<file path="src/rtl/dds_fm_sequencer.sv">
// Square-wave FM scheduler for the triangle DDS: alternates center-/+dev, blanks settle time,
// flags lock-in sample windows and soft-ramps amplitude on start/stop.
// Ports: clk, rst (sync, active-high), start/stop pulses, cfg_valid/cfg_ready config handshake,
//   center_freq, freq_dev, dwell_cycles, settle_cycles, amp_target, dc_offset config inputs;
//   dds_freq_word, dds_amp, dds_dc_offset to DDS; mod_phase, sample_valid, period_done, busy status.
// Optional: define DDS_FM_SEQ_PERIOD_CNT_EN to add period_count[31:0] (periods since start).
module dds_fm_sequencer #(
    parameter int FREQ_W   = 32,
    parameter int AMP_W    = 16,
    parameter int CNT_W    = 16,
    parameter int AMP_STEP = 16
) (
    input  logic              clk,
    input  logic              rst,
    input  logic              start,
    input  logic              stop,
    input  logic              cfg_valid,
    output logic              cfg_ready,
    input  logic [FREQ_W-1:0] center_freq,
    input  logic [FREQ_W-1:0] freq_dev,
    input  logic [CNT_W-1:0]  dwell_cycles,
    input  logic [CNT_W-1:0]  settle_cycles,
    input  logic [AMP_W-1:0]  amp_target,
    input  logic [AMP_W-1:0]  dc_offset,
    output logic [FREQ_W-1:0] dds_freq_word,
    output logic [AMP_W-1:0]  dds_amp,
    output logic [AMP_W-1:0]  dds_dc_offset,
    output logic              mod_phase,
    output logic              sample_valid,
    output logic              period_done,
    output logic              busy
`ifdef DDS_FM_SEQ_PERIOD_CNT_EN
    ,
    output logic [31:0]       period_count
`endif
);

    typedef enum logic [2:0] {
        IDLE,
        RAMP_UP,
        LOW_SETTLE,
        LOW_DWELL,
        HIGH_SETTLE,
        HIGH_DWELL,
        RAMP_DOWN
    } state_t;

    localparam logic [AMP_W-1:0] STEP = AMP_W'(AMP_STEP);
    localparam logic [CNT_W-1:0] ONE  = CNT_W'(1);

    state_t state, state_n;
    logic [CNT_W-1:0] cnt, cnt_n;
    logic [AMP_W-1:0] amp_tgt, tgt_n;
    logic             stop_pend, stop_pend_n;

    // shadow (written by handshake) and active (used by the sequencer) config
    logic [FREQ_W-1:0] s_center, s_dev, a_center, a_dev;
    logic [CNT_W-1:0]  s_dwell, s_settle, a_dwell, a_settle;
    logic [AMP_W-1:0]  s_amp, s_dc, a_amp;

    // config as seen after a possible commit on this edge
    logic [FREQ_W-1:0] n_center, n_dev;
    logic [CNT_W-1:0]  n_dwell, n_settle, dwell_ld;
    logic [AMP_W-1:0]  n_amp;

    logic [FREQ_W:0]   hi_sum;
    logic [FREQ_W-1:0] hi_word, lo_word, freq_n;
    logic [AMP_W:0]    amp_sum;
    logic [AMP_W-1:0]  amp_up, amp_dn, amp_n;
    logic              stop_any, in_seq, enter_low, commit, start_ok;

    always_comb begin
        amp_sum = {1'b0, dds_amp} + {1'b0, STEP};
        amp_up  = (amp_sum >= {1'b0, amp_tgt}) ? amp_tgt
                                                : amp_sum[AMP_W-1:0];
        amp_dn  = (dds_amp > STEP) ? dds_amp - STEP : '0;

        stop_any = stop_pend | stop;
        in_seq   = (state == LOW_SETTLE) || (state == LOW_DWELL) ||
                   (state == HIGH_SETTLE) || (state == HIGH_DWELL);

        // period boundary: the only place a running sequence takes new config
        enter_low = ((state == RAMP_UP) && !stop && (amp_up == amp_tgt)) ||
                    ((state == HIGH_DWELL) && (cnt == '0) && !stop_any);
        commit    = !cfg_ready && ((state == IDLE) || enter_low);

        n_center = commit ? s_center : a_center;
        n_dev    = commit ? s_dev    : a_dev;
        n_dwell  = commit ? s_dwell  : a_dwell;
        n_settle = commit ? s_settle : a_settle;
        n_amp    = commit ? s_amp    : a_amp;

        dwell_ld = (n_dwell == '0) ? '0 : n_dwell - ONE;
        hi_sum   = {1'b0, n_center} + {1'b0, n_dev};
        hi_word  = hi_sum[FREQ_W] ? '1 : hi_sum[FREQ_W-1:0];
        lo_word  = (n_center >= n_dev) ? n_center - n_dev : '0;
    end

    always_comb begin
        state_n  = state;
        cnt_n    = cnt;
        freq_n   = dds_freq_word;
        amp_n    = dds_amp;
        tgt_n    = amp_tgt;
        start_ok = 1'b0;

        unique case (state)
            IDLE: begin
                if (start && !stop) begin
                    state_n  = RAMP_UP;
                    freq_n   = n_center;
                    amp_n    = '0;
                    tgt_n    = n_amp;
                    start_ok = 1'b1;
                end
            end
            RAMP_UP: begin
                if (stop) begin
                    state_n = RAMP_DOWN;
                end else begin
                    amp_n = amp_up;
                end
            end
            LOW_SETTLE: begin
                if (cnt == '0) begin
                    state_n = LOW_DWELL;
                    cnt_n   = dwell_ld;
                end else begin
                    cnt_n = cnt - ONE;
                end
            end
            LOW_DWELL: begin
                if (cnt == '0) begin
                    freq_n = hi_word;
                    if (n_settle != '0) begin
                        state_n = HIGH_SETTLE;
                        cnt_n   = n_settle - ONE;
                    end else begin
                        state_n = HIGH_DWELL;
                        cnt_n   = dwell_ld;
                    end
                end else begin
                    cnt_n = cnt - ONE;
                end
            end
            HIGH_SETTLE: begin
                if (cnt == '0) begin
                    state_n = HIGH_DWELL;
                    cnt_n   = dwell_ld;
                end else begin
                    cnt_n = cnt - ONE;
                end
            end
            HIGH_DWELL: begin
                if (cnt == '0) begin
                    if (stop_any) begin
                        state_n = RAMP_DOWN;
                        freq_n  = a_center;
                    end
                end else begin
                    cnt_n = cnt - ONE;
                end
            end
            RAMP_DOWN: begin
                amp_n = amp_dn;
                if (amp_dn == '0) begin
                    state_n = IDLE;
                end
            end
            default: begin
                state_n = IDLE;
            end
        endcase

        // shared low-side entry from RAMP_UP and the end of HIGH_DWELL
        if (enter_low) begin
            freq_n = lo_word;
            if (n_settle != '0) begin
                state_n = LOW_SETTLE;
                cnt_n   = n_settle - ONE;
            end else begin
                state_n = LOW_DWELL;
                cnt_n   = dwell_ld;
            end
        end

        stop_pend_n = (stop_pend | (stop && in_seq)) &&
                      (state_n != RAMP_DOWN) && (state_n != IDLE);
    end

    always_ff @(posedge clk) begin
        if (rst) begin
            state         <= IDLE;
            cnt           <= '0;
            amp_tgt       <= '0;
            stop_pend     <= 1'b0;
            dds_freq_word <= '0;
            dds_amp       <= '0;
            dds_dc_offset <= '0;
            mod_phase     <= 1'b0;
            sample_valid  <= 1'b0;
            period_done   <= 1'b0;
            busy          <= 1'b0;
            cfg_ready     <= 1'b1;
            s_center      <= '0;
            s_dev         <= '0;
            s_dwell       <= '0;
            s_settle      <= '0;
            s_amp         <= '0;
            s_dc          <= '0;
            a_center      <= '0;
            a_dev         <= '0;
            a_dwell       <= '0;
            a_settle      <= '0;
            a_amp         <= '0;
        end else begin
            state         <= state_n;
            cnt           <= cnt_n;
            amp_tgt       <= tgt_n;
            stop_pend     <= stop_pend_n;
            dds_freq_word <= freq_n;
            dds_amp       <= amp_n;
            mod_phase     <= (state_n == HIGH_SETTLE) ||
                             (state_n == HIGH_DWELL);
            sample_valid  <= (state_n == LOW_DWELL) ||
                             (state_n == HIGH_DWELL);
            period_done   <= (state_n == HIGH_DWELL) && (cnt_n == '0);
            busy          <= (state_n != IDLE);
            if (cfg_valid && cfg_ready) begin
                s_center  <= center_freq;
                s_dev     <= freq_dev;
                s_dwell   <= dwell_cycles;
                s_settle  <= settle_cycles;
                s_amp     <= amp_target;
                s_dc      <= dc_offset;
                cfg_ready <= 1'b0;
            end else if (commit) begin
                a_center      <= s_center;
                a_dev         <= s_dev;
                a_dwell       <= s_dwell;
                a_settle      <= s_settle;
                a_amp         <= s_amp;
                dds_dc_offset <= s_dc;
                cfg_ready     <= 1'b1;
            end
        end
    end

`ifdef DDS_FM_SEQ_PERIOD_CNT_EN
    always_ff @(posedge clk) begin
        if (rst) begin
            period_count <= '0;
        end else if (start_ok) begin
            period_count <= '0;
        end else if (period_done) begin
            period_count <= period_count + 32'd1;
        end
    end
`endif

endmodule

</file>
<file path="config.mk">
export PLATFORM = ihp-sg13g2
export DESIGN_NAME = dds_fm_sequencer
export DESIGN_NICKNAME = d
export VERILOG_FILES = /design/src/rtl/dds_fm_sequencer.sv
export SDC_FILE = /design/constraint.sdc
export NUM_CORES = 1
export LEC_CHECK = 0
export BUFFER_PORTS_ARGS = -buffer_cell sg13g2_buf_2
export CAP_MARGIN = 25
export CORE_MARGIN = 20
export CORE_UTILIZATION = 50
export CTS_CLUSTER_DIAMETER = 120
export DETAILED_ROUTE_END_ITERATION = 10
export HOLD_SLACK_MARGIN = 0.06
export PLACE_DENSITY = 0.75
export SETUP_SLACK_MARGIN = 0.02
export SYNTH_ARGS = -nofsm -noshare
export SYNTH_HDL_FRONTEND = slang
export SYNTH_SLANG_ARGS = --single-unit
export TNS_END_PERCENT = 50
</file>
<file path="constraint.sdc">
create_clock -name clk -period 4.8 [get_ports clk]
set_input_delay 0.96 -clock clk [delete_from_list [all_inputs] [get_ports clk]]
set_output_delay 0.96 -clock clk [all_outputs]
set_load 0.05 [all_outputs]
</file>
======== Yosys cells after proc, flatten, opt, wreduce, memory -nomap -nowiden ========
Index checks and enable logic that the tools add are counted.
storage, ports and cells
  register bits ........................... 345
  input bits .............................. 133
  output and inout port bits .............. 69
  logic and storage cells ................. 128
cells by class
  $add $sub $neg .......................... 7
  magnitude comparators ................... 3
  eq/ne operators ......................... 17
  mux-type cells .......................... 39
  bitwise gates (word level) .............. 3
  reductions and logical operators ........ 36
operators by type and width
  cell                                                             number
  2-to-1 mux 32 bit                                                9
  2-to-1 mux 16 bit                                                13
  one-hot mux 16 bit (3 select lines)                              2
  one-hot mux 32 bit (3 select lines)                              1
  zero test 16 bit                                                 4
  subtractor 16 x 1 -> 16 bit (second input constant)              3
  adder 32 x 32 -> 33 bit                                          1
  greater-or-equal comparator 32 bit                               1
  subtractor 32 bit                                                1
  2-to-1 mux 3 bit                                                 9
  one-hot mux 3 bit (7 select lines)                               1
  adder 16 x 5 -> 17 bit (second input constant)                   1
  greater-or-equal comparator 17 x 16 -> 1 bit                     1
  equality test 16 bit                                             1
  greater-than comparator 16 x 5 -> 1 bit (second input constant)  1
  nonzero test 16 bit                                              1
  subtractor 16 x 5 -> 16 bit (second input constant)              1
  equality test 3 bit (second input constant)                      5
  logical AND 1 bit                                                11
  equality test 3 x 2 -> 1 bit (second input constant)             3
  != test 3 x 2 -> 1 bit (second input constant)                   3
  logical OR 1 bit                                                 7
  != test 3 bit (second input constant)                            2
  nonzero test 3 bit                                               2
  14 further kinds                                                 21

======== Longest topological paths before layout ========
Gate-level depths: netlist of run 1.
  depth in word-level cells ............... 17
  depth in mapped cells ................... 32
  depth with buffers taken out ............ 18

======== Least setup slack after synthesis of run 1 ========
Ideal clock, no wire load.
  path kind ............................... in2reg
  from .................................... input stop
  to ...................................... register dds_freq_word[15]
  library setup time ...................... 130 ps
  arrival time ............................ 3,704 ps
  slack ................................... 966 ps
  cell stages on the path ................. 30
  buffers on the path ..................... 12
  path through ............................ buf_1 -> inv_1 -> nand3_1 -> buf_1 -> a21oi_1 -> a21o_1 -> buf_8 -> nand3_1 -> buf_4 -> a21o_1 -> buf_8 -> nand2_2 -> buf_8 -> buf_16 -> buf_8 -> buf_8 -> mux2_1 -> buf_1 -> a21oi_1 -> and2_1 -> a21oi_2 -> a22oi_1 -> nand3_1 -> buf_8 -> a21o_2 -> a21oi_2 -> a21oi_2 -> buf_8 -> a221oi_1 -> nor3_2
between the ends
  cells in the longest elaborated chain, start to end .. 12
  elaborated cells between the ends (all ways) .. 27
  those cells by class .................... add/sub (2); order compare (1); eq/ne (4); mux (8); bitwise (1); reduce/logical (11)
ends and longest elaborated chain
  item                                                  RTL line     text
  start: declaration                                    16           input logic stop,
  OR 1 bit or zero test 1 bit (tied branches)           78, 83, 109
  zero test 1 bit or logical AND 1 bit (tied branches)  84, 83
  logical AND 1 bit, on equally long branches           84, 83
  logical OR 1 bit                                      83           enter_low = ((state == RAMP_UP) && !stop && (amp_up == amp_tgt)) ||
  logical OR 1 bit                                      85           commit = !cfg_ready && ((state == IDLE) || enter_low);
  logical AND 1 bit                                     85
  2-to-1 mux 32 bit                                     -
  adder 32 x 32 -> 33 bit                               94           hi_sum = {1'b0, n_center} + {1'b0, n_dev};
  2-to-1 mux 32 bit                                     95           hi_word = hi_sum[FREQ_W] ? '1 : hi_sum[FREQ_W-1:0];
  2-to-1 mux 32 bit                                     133          if (cnt == '0) begin
  one-hot mux 32 bit (3 select lines)                   107          unique case (state)
  2-to-1 mux 32 bit                                     176          if (enter_low) begin
  end signal: assignment                                221          dds_freq_word <= freq_n;
  end: declaration                                      25           output logic [FREQ_W-1:0] dds_freq_word,
Several ways; a longest one is shown, not always the timed one. The select of a mux whose other input is x is not followed.
A chain may end at the register's enable or synchronous reset.

======== Worst setup path in the final report of run 1 ========
  from .................................... input stop
  to ...................................... register dds_freq_word[30]
Same word-level chain as after synthesis.

==> metrics.csv, run 1 <==
stage;metric;value;unit
global_route;vias in the first global route;22900;
synthesis;sequential area share after synthesis;38.0;%
min_path;HP Start;dds_dc_offset[12];
worst_setup_path;Critical path buffers and inverters;5;
route;Routed Antenna Nets;0;
route;DR iter-0 viols;1299;
timing;Tcrit/Tclk final;90.8;%
power;Gate power share;32.9;%
worst_setup_path;FF-to-FF End;dds_freq_word[30];
timing;worst-margin pin slew;0.662;ns
die;row count;78;
layout;Final Core Density;56.7;%
route;Metal4 Wirelength;4.79;mm
worst_setup_path;CP max-delay cell;nor4_1;
die;Tap Count;0;
global_route;initial antenna violation count;0;
timing;clock skew;0.00961;ns
timing;Final setup viols;0;
clock_network;Longest Clk Path Bufs;3;
clock_network;H-Tree Depth;3;
worst_setup_path;element type at the critical path end;register;
power;total leakage power;2590;nW
die;Initial Utilization;50.6;%
timing;setup_tns;0;ns
die;core area;87900;um^2
worst_setup_path;CP Launch Type;input port;
layout;antenna diode count;0;
layout;most frequent cells in the layout;nand2_1 (552), a21oi_1 (391), dfrbpq_1 (345), tiehi (345), buf_1 (279);
timing;pins over their fanout limit;0;
synthesis;library cells used by synthesis;41;
worst_setup_path;WP data required;4.95;ns
layout;nets;3883;
global_route;largest net degree at the start of global routing;9;
global_route;global route overflow;0;
synthesis;cell count after synthesis;3255;
placement;Routability Congestion;0.539;
worst_setup_path;worst-path cell chain;buf_2 > inv_1 > nand3_1 > a21oi_1 > a21o_1 > nand3_1 > a21oi_2 > buf_1 > buf_1 > nor4_1 > nor4_1 > a21oi_2 > nor4_1 > a221oi_1 > a21o_1 > nand3_1 > and4_1 > nand2_2 > buf_1 > a221oi_1 > a21oi_1 > o21ai_1;
outcome;outcome;finished clean;
global_route;global-route wire length before repair;151;mm
route;drt wl/cell;26.2;um
power;Sw Pwr;0.00333;W
clock_network;Clock transition at path regs;0.03;ns
route;DRC violations left;0;
power;Int Power;0.00736;W
die;Die H;338;um
timing;Slew Limit Fails;0;
power;Sw Ratio;31.2;%
power;Flop pwr share;42.3;%
route;wl on Metal2;46.6;mm
placement;DP HPWL;79.7;mm
die;die width;338;um
clock_network;Clock Tree Root;buf_16;
timing;Fin. Hold Viols;0;
timing;RSZ-0062 raised after global routing;no;
timing;Final min period;4.36;ns
route;Vias per Instance;6.10;
die;Die ar.;114000;um^2
die;io pins;202;
route;Metal3 wire len;47.0;mm
clock_network;Sink Count;345;
route;DR vias;22900;
worst_setup_path;crit-path leading delay family;simple AND/OR/NAND/NOR gates;
worst_setup_path;worst-path fanout max;7;
synthesis;mapped cell area;44500;um^2
clock_network;number of buffers created by CTS;53;
worst_setup_path;r2r setup slk;0.50;ns
layout;commonest non-fill, non-tap cell in the layout;nand2_1;
flow_run;max_cap viols;0;
synthesis;Top FF cell, synth;dfrbpq_1;
placement;IO buf count;201;
worst_setup_path;Setup CP Type;in -> reg;
min_path;HP Class;reg -> reg;
synthesis;#FFs+latches synth;345;
clock_network;Clock Latency Late Sink;0.28;ns
layout;Area Overhead vs Synth;12.0;%
worst_setup_path;delay of the slowest cell on the worst path;0.26;ns
power;clock power share;24.8;%
power;Worst IR Drop VDD;0.00526;V
min_path;Min-Delay Endpoint;dds_dc_offset[12];
timing;Max Clk Rate;0.229;GHz
global_route;GRT Total Usage;11.0;%
worst_setup_path;arrival time at the worst endpoint;4.51;ns
worst_setup_path;Register-to-Register Path Depth;22;
synthesis;syn_area_per_cell;13.7;um^2
layout;layout cell share with drive strength beyond 1;8.76;%
route;Initial DRT Pass Iterations;4;
synthesis;YS warnings;1;
worst_setup_path;Reg-to-Reg Start;dds_amp[6];
min_path;WHS Path Cells;2;
power;pwr/cell area;215;nW/um^2
timing;max_slew headroom;73.6;%
clock_network;CTS tree;built;
route;total wire length;98.4;mm
-- through the flow --
step / setup WS [ns] / cell area (um^2) / hold slack, ns / total power, W / std cells
4_1_cts: 0.307 / 49800 / 0.292 / 0.0107 / 3751
3_5_place_dp: 0.0713 / 47100 / 0.285 / 0.00802 / 3691
3_3_place_gp: 0.272 / 47100 / 0.282 / 0.00798 / 3691
5_1_grt: 0.0981 / 49800 / 0.309 / 0.0112 / 3755
6_report: 0.442 / 49800 / 0.290 / 0.0107 / 3755
2_1_floorplan: 0.966 / 47000 / 0.278 / 0.00731 / 3599
-- cells by family after synthesis --
kind of cell    count (synthesis)  share of synthesized area (%)
buf+inv                       487                           9.68
other cells                     1                         0.0163
mux                            69                           2.82
flops                         345                           38.0
xor+xnor                      142                           4.63
simple gates                 1391                           26.3
compound gates                820                           18.6
-- final cells by class --
type / count / area (um^2)
repair buffers: 494 / 4000
fillers: 5037 / 38100
tie cells: 345 / 2500
inverters: 89 / 492
flip-flops and latches: 345 / 16900
multi-input cells: 2422 / 23300
clock inverters: 2 / 10.9
clock buffers: 58 / 2630
-- synthesized netlist by cell type, types with 2 or more instances --
master / count / area, um^2
or4_1: 10 / 145
buf_16: 3 / 136
a21oi_2: 14 / 203
nor2_1: 276 / 2000
nand2_1: 553 / 4010
a22oi_1: 94 / 1020
a21o_1: 44 / 559
a21oi_1: 391 / 3550
buf_4: 37 / 537
mux2_1: 68 / 1230
buf_1: 283 / 2050
xnor2_1: 89 / 1290
a221oi_1: 77 / 1120
nor3_1: 90 / 816
nor3_2: 20 / 327
or3_1: 10 / 127
inv_1: 87 / 474
nor4_1: 18 / 196
buf_8: 28 / 660
nor2_2: 2 / 21.8
nand3b_1: 6 / 76.2
and3_2: 3 / 38.1
nand2b_1: 77 / 699
xor2_1: 53 / 769
and2_1: 70 / 635
and3_1: 19 / 241
buf_2: 47 / 426
nor2b_1: 86 / 780
and4_1: 9 / 131
nand2_2: 3 / 32.7
nand4_1: 21 / 229
dfrbpq_1: 345 / 16900
or2_1: 28 / 254
nor4_2: 9 / 196
nand3_1: 81 / 735
o21ai_1: 199 / 1810
-- metal layers --
layer	track usage [%]	share of wire [%]	up-vias
Metal1	-	-	11900
Metal2	25.3	47	10300
Metal3	19.1	48	748
Metal4	0.279	4.9	9
Metal5	0	0.061	-
-- power groups by stage --
| stage | clock (W) | sequential, W | combinational [W] |
|---|---|---|---|
| finish | 0.00265 | 0.00453 | 0.00352 |
| global route | 0.00277 | 0.00456 | 0.00387 |
| CTS | 0.00268 | 0.00453 | 0.00347 |
| detailed placement | 0 | 0.00456 | 0.00345 |
| global placement | 0 | 0.00456 | 0.00342 |
| floorplan | 0 | 0.00457 | 0.00274 |
-- worst max path at each step --
stage | startpoint | end | slack (ns) | depth (start not counted)
after floorplan | stop | dds_freq_word[15] | 0.97 | 30
after global placement | stop | dds_freq_word[30] | 0.27 | 22
after detailed placement | stop | dds_freq_word[30] | 0.07 | 22
after CTS | dds_amp[6] | dds_freq_word[30] | 0.31 | 22
after global routing | dds_amp[6] | dds_freq_word[30] | 0.1 | 22
final | stop | dds_freq_word[30] | 0.44 | 22
-- sequential cells by signal, indices dropped and copies added, names as in the netlist, 32 cells and up --
register / cells
s_center: 32
s_dev: 32
a_center: 32
dds_freq_word: 32
a_dev: 32
-- tightest hold or removal path: cells and delay by family, from the launching register on --
| kind | cells | cell delay [ns] |
|---|---|---|
| AOI/OAI and AO/OA | 1 | 0.05 |
| DFF | 1 | 0.17 |
| and+or+nand+nor | 1 | 0.03 |
-- repair_timing --
action                                  in CTS  in global routing
endpoints found under the setup margin       0                 11
endpoints found under the hold margin        0                  0
resized for setup                            0                  1
hold buffers                                 0                  0
setup buffers                                0                  4
Power figures use the tool's default switching activity.
==> run 2, diff against run 1 <==
PLACE_DENSITY = 0.78   (was 0.75)
clock period = 3.5 ns   (was 4.8 ns; I/O delays follow)
==> metrics.csv, run 2 (synthesized netlist as in run 1, its figures left out) <==
stage;metric;value;unit
worst_setup_path;delay of the slowest cell on the worst path;0.23;ns
global_route;global route overflow;0;
route;drt wl/cell;25.6;um
power;Flop pwr share;40.4;%
timing;hold_ws;0.291;ns
worst_setup_path;arrival time at the worst endpoint;3.70;ns
timing;Final setup viols;9;
route;Vias per Instance;5.94;
timing;Final min period;3.54;ns
placement;pre-CTS WS;-0.345;ns
clock_network;Longest Clk Path Bufs;3;
layout;nets;4210;
layout;antenna diode count;0;
clock_network;CTS tree;built;
clock_network;Clock transition at path regs;0.03;ns
layout;layout cell share with drive strength beyond 1;11.0;%
clock_network;H-Tree Depth;3;
die;core area;87900;um^2
clock_network;CTS Hold Buffers Added;0;
worst_setup_path;Setup CP Type;reg -> reg;
outcome;outcome;complete, but fails checks;
clock_network;number of buffers created by CTS;53;
power;total leakage power;2440;nW
clock_network;Sink Count;345;
global_route;initial antenna violation count;0;
worst_setup_path;Critical path buffers and inverters;11;
route;DR vias;24200;
power;Gate power share;35.9;%
placement;IO buf count;201;
route;DRC violations left;0;
route;total wire length;104;mm
timing;RSZ-0062 raised after global routing;yes;
outcome;failing checks;negative setup slack;
global_route;global-route wire length before repair;160;mm
timing;Tcrit/Tclk final;101;%
placement;Placed Area;49300;um^2
route;Routed Antenna Nets;0;
layout;commonest non-fill, non-tap cell in the layout;nand2_1;
layout;Area Overhead vs Synth;19.3;%
worst_setup_path;WP data required;3.65;ns
global_route;vias in the first global route;24100;
power;clock power share;23.7;%
global_route;GRT Total Usage;11.7;%
worst_setup_path;CP Launch Type;register;
power;Sw Pwr;0.00482;W
die;Tap Count;0;
die;io pins;202;
timing;Slew Limit Fails;0;
worst_setup_path;Critical Path Most Common Cell;buf_1;
route;wl on Metal2;49.6;mm
global_route;largest net degree at the start of global routing;9;
layout;Design Area, Final;53100;um^2
worst_setup_path;worst-path fanout max;8;
die;Die H;338;um
power;Sw Ratio;31.4;%
placement;DP HPWL;83.1;mm
timing;worst-margin pin slew;0.385;ns
power;Worst IR Drop VDD;0.00622;V
min_path;HP Class;reg -> reg;
route;DR iter-0 viols;1497;
route;Initial DRT Pass Iterations;5;
power;Int Power;0.0105;W
die;row count;78;
clock_network;Clock Latency Late Sink;0.28;ns
layout;most frequent cells in the layout;nand2_1 (549), buf_1 (526), a21oi_1 (383);
flow_run;max_cap viols;0;
timing;Fin. Hold Viols;0;
power;pwr/cell area;289;nW/um^2
route;Metal4 Wirelength;6.53;mm
timing;clock skew;0.0141;ns
die;die width;338;um
die;Die ar.;114000;um^2
timing;max_slew headroom;84.7;%
placement;Routability Congestion;0.543;
timing;Final WS setup;-0.0433;ns
worst_setup_path;element type at the critical path end;register;
timing;pins over their fanout limit;0;
clock_network;Clock Tree Root;buf_16;
die;Initial Utilization;50.6;%
worst_setup_path;CP max-delay cell;a221oi_1;
timing;Max Clk Rate;0.282;GHz
route;Metal3 wire len;48.3;mm
worst_setup_path;crit-path leading delay family;compound AO/OA/AOI/OAI gates;
run 2: cell types whose count changed in the layout (fill, tap and decap cells not counted), moves of 4 or more:
cell,before,now
dfrbpq_2,0,5
nor4_2,9,16
nor3_1,90,86
buf_4,2,20
nor3_2,20,24
a21oi_1,391,383
buf_8,1,27
buf_1,279,526
a21oi_2,14,22
nor4_1,18,11
dfrbpq_1,345,340
buf_2,212,247
run 2: cell type report:
cell class,instances,area [um^2]
clock buffers,59,2630
clock inverters,1,5.44
fillers,4849,34800
inverters,89,494
multi-input cells,2422,23500
flip-flops and latches,345,16900
tie cells,345,2500
repair buffers,821,7070
run 2: power by group through the flow:
stage | registers, W | clock network, W | logic, W
after floorplan | 0.00626 | 0 | 0.00377
after global placement | 0.00623 | 0 | 0.00514
after detailed placement | 0.00624 | 0 | 0.00521
after CTS | 0.00620 | 0.00367 | 0.00532
after global routing | 0.00624 | 0.00382 | 0.00600
final | 0.00620 | 0.00365 | 0.00551
run 2: what timing repair did:
action                                  CTS  global route
gates resized for setup                  41            66
hold endpoints to repair                  0             0
gates cloned                              0             0
pin swaps                                33            90
setup buffers                            31            38
endpoints found under the setup margin   33            34
run 2: worst register-to-register path: cells and delay by family (launching register included):
kind	cells	stage delay (ns)
and+or+nand+nor	7	0.87
muxes	1	0.14
DFF	1	0.19
AOI/OAI and AO/OA	10	1.16
buffers and inverters	11	1.05
run 2: stage by stage:
| step | std cells | TNS (ns) | utilization [%] | power (W) |
|---|---|---|---|---|
| final | 4082 | -0.149 | 60.4 | 0.0154 |
| after global routing | 4082 | -7.10 | 60.4 | 0.0161 |
| after CTS | 4047 | -0.00317 | 59.6 | 0.0152 |
| after detailed placement | 3957 | -6.64 | 56.1 | 0.0115 |
| after global placement | 3957 | -3.25 | 56.1 | 0.0114 |
| after floorplan | 3599 | 0 | - | 0.0100 |
run 2: worst paths after layout:
kind | slack, ns | cells after the start | from | end
hold / removal | 0.29 | 2 | dds_dc_offset[9] | dds_dc_offset[9]
setup reg to reg | -0.04 | 29 | dds_amp[7] | dds_freq_word[16]
hold reg to reg | 0.29 | 2 | dds_dc_offset[9] | dds_dc_offset[9]
setup / recovery | -0.04 | 29 | dds_amp[7] | dds_freq_word[16]
run 2: layer usage:
| layer | up-vias | global-route usage (%) | share of wire [%] |
|---|---|---|---|
| Metal1 | 12500 | - | - |
| Metal2 | 10800 | 27.2 | 47 |
| Metal3 | 869 | 19.6 | 46 |
| Metal4 | 12 | 0.487 | 6.3 |
| Metal5 | - | 0 | 0.056 |
==> run 3, diff against run 2 <==
SETUP_SLACK_MARGIN = 0.4   (was 0.02)
==> metrics.csv, run 3 (synthesized netlist as in run 1, its figures left out) <==
stage;metric;value;unit
outcome;outcome;complete, but fails checks;
outcome;failing checks;negative setup slack;
worst_setup_path;arrival time at the worst endpoint;3.79;ns
die;Initial Utilization;50.6;%
global_route;initial antenna violation count;0;
route;Initial DRT Pass Iterations;5;
worst_setup_path;r2r setup slk;-0.13;ns
power;Worst IR Drop VDD;0.00895;V
timing;Final min period;3.63;ns
placement;Routability Congestion;0.530;
power;Gate power share;36.8;%
timing;Tcrit/Tclk final;104;%
layout;commonest non-fill, non-tap cell in the layout;nand2_1;
layout;Reg area;16900;um^2
timing;max_slew headroom;80.0;%
route;Vias per Instance;5.93;
flow_run;max_cap viols;0;
worst_setup_path;Setup CP Type;reg -> reg;
route;Metal3 wire len;47.7;mm
route;DR iter-0 viols;1492;
clock_network;CTS Hold Buffers Added;0;
layout;Fillers;4752;
min_path;WHS Path Cells;2;
timing;clock skew;0.0112;ns
power;total leakage power;2450;nW
clock_network;CTS tree;built;
clock_network;Clock Tree Root;buf_16;
layout;area of the multi-input gates;23600;um^2
power;Sw Ratio;31.1;%
timing;pins over their fanout limit;0;
placement;Placed Instances;3903;
worst_setup_path;FF-to-FF End;dds_freq_word[7];
worst_setup_path;Worst Setup SP;dds_amp[5];
route;total wire length;102;mm
timing;Final WS setup;-0.129;ns
die;io pins;202;
timing;Slew Limit Fails;0;
route;Metal4 Wirelength;5.18;mm
die;row count;78;
worst_setup_path;worst-path fanout max;8;
route;DR vias;24000;
clock_network;Clock Latency Late Sink;0.29;ns
global_route;global-route wire length before repair;158;mm
worst_setup_path;CP Launch Type;register;
clock_network;Sink Count;345;
power;Flop pwr share;39.9;%
min_path;HP Class;reg -> reg;
worst_setup_path;WP data required;3.66;ns
timing;worst-margin pin slew;0.502;ns
worst_setup_path;Reg-to-Reg Start;dds_amp[5];
route;DRC violations left;0;
worst_setup_path;Register-to-Register Path Depth;27;
route;Routed Antenna Nets;0;
layout;antenna diode count;0;
worst_setup_path;element type at the critical path end;register;
global_route;global route overflow;0;
power;Sw Pwr;0.00483;W
die;die width;338;um
power;Total Power;0.0156;W
layout;Post-Layout Cell Count;4051;
die;Tap Count;0;
timing;Fin. Hold Viols;0;
placement;DP HPWL;80.9;mm
die;Die H;338;um
clock_network;Longest Clk Path Bufs;3;
min_path;HP Start;dds_dc_offset[14];
die;core area;87900;um^2
layout;nets;4180;
route;wl on Metal2;49.4;mm
layout;Area Overhead vs Synth;19.7;%
clock_network;number of buffers created by CTS;53;
global_route;GRT Total Usage;11.5;%
timing;Final setup viols;31;
timing;Max Clk Rate;0.276;GHz
route;drt wl/cell;25.3;um
clock_network;H-Tree Depth;3;
power;Int Power;0.0107;W
timing;RSZ-0062 raised after global routing;yes;
layout;layout cell share with drive strength beyond 1;12.3;%
global_route;largest net degree at the start of global routing;9;
clock_network;Clock transition at path regs;0.03;ns
layout;most frequent cells in the layout;nand2_1 (549), buf_1 (465), a21oi_1 (377);
global_route;vias in the first global route;23800;
power;clock power share;23.3;%
min_path;Min-Delay Endpoint;dds_dc_offset[14];
placement;IO buf count;201;
die;Die ar.;114000;um^2
timing;setup_tns;-2.50;ns
power;pwr/cell area;292;nW/um^2
run 3: final cells by class:
type / count / share of cell area (%)
multi-input cells: 2422 / 44.2
clock buffers: 58 / 4.90
repair buffers: 791 / 13.5
clock inverters: 1 / 0.0204
inverters: 89 / 0.947
tie cells: 345 / 4.70
flip-flops and latches: 345 / 31.8
run 3: critical path: stages, from the launching register on:
cell	delay [ns]
dfrbpq_2	0.19
and4_2	0.24
buf_2	0.11
buf_1	0.07
a21oi_1	0.08
or2_1	0.14
a221oi_1	0.23
nor4_2	0.09
buf_2	0.12
buf_8	0.08
buf_1	0.07
buf_2	0.12
and4_1	0.12
nor4_2	0.19
a221oi_1	0.12
o21ai_1	0.21
nand2b_1	0.13
nand4_1	0.15
nand3_1	0.07
nand3_1	0.11
buf_1	0.09
a21o_2	0.13
a21oi_2	0.08
a21oi_2	0.11
buf_8	0.12
buf_16	0.08
a221oi_1	0.19
nor3_2	0.06
run 3: layer usage:
metal / vias up / track usage (%) / share of wire [%]
Metal4: 12 / 0.308 / 5.1
Metal3: 807 / 19.5 / 47
Metal5: - / 0 / 0.14
Metal1: 12500 / - / -
Metal2: 10800 / 26.8 / 48
run 3: through the flow:
stage          util (%)  hold WS, ns  worst slack (ns)  cell area (um^2)
2_1_floorplan         -        0.278            0.0812             47200
3_3_place_gp       55.8        0.281            -0.148             49000
3_5_place_dp       55.8        0.287            -0.229             49000
4_1_cts            60.0        0.294          0.000693             52700
5_1_grt            60.6        0.310            -0.344             53300
6_report           60.6        0.292            -0.129             53300
run 3: power by group through the flow:
stage               clock (W)  combinational (W)  sequential, W
floorplan                   0            0.00381        0.00627
global placement            0            0.00505        0.00624
detailed placement          0            0.00512        0.00626
CTS                   0.00364            0.00538        0.00621
global route          0.00376            0.00622        0.00626
finish                0.00362            0.00572        0.00621
run 3: repair_timing:
item                                    4_1_cts  5_1_grt
setup buffers                                65       24
endpoints found under the setup margin       95       99
pin swaps                                    90       99
gates resized for setup                      86       71
run 3: worst max path at each step:
stage,to,slack [ns],depth (start not counted)
global route,dds_freq_word[16],-0.34,31
detailed placement,dds_freq_word[17],-0.23,21
floorplan,dds_freq_word[22],0.08,30
CTS,dds_freq_word[5],0.0007,28
global placement,dds_freq_word[17],-0.15,23
finish,dds_freq_word[7],-0.13,27
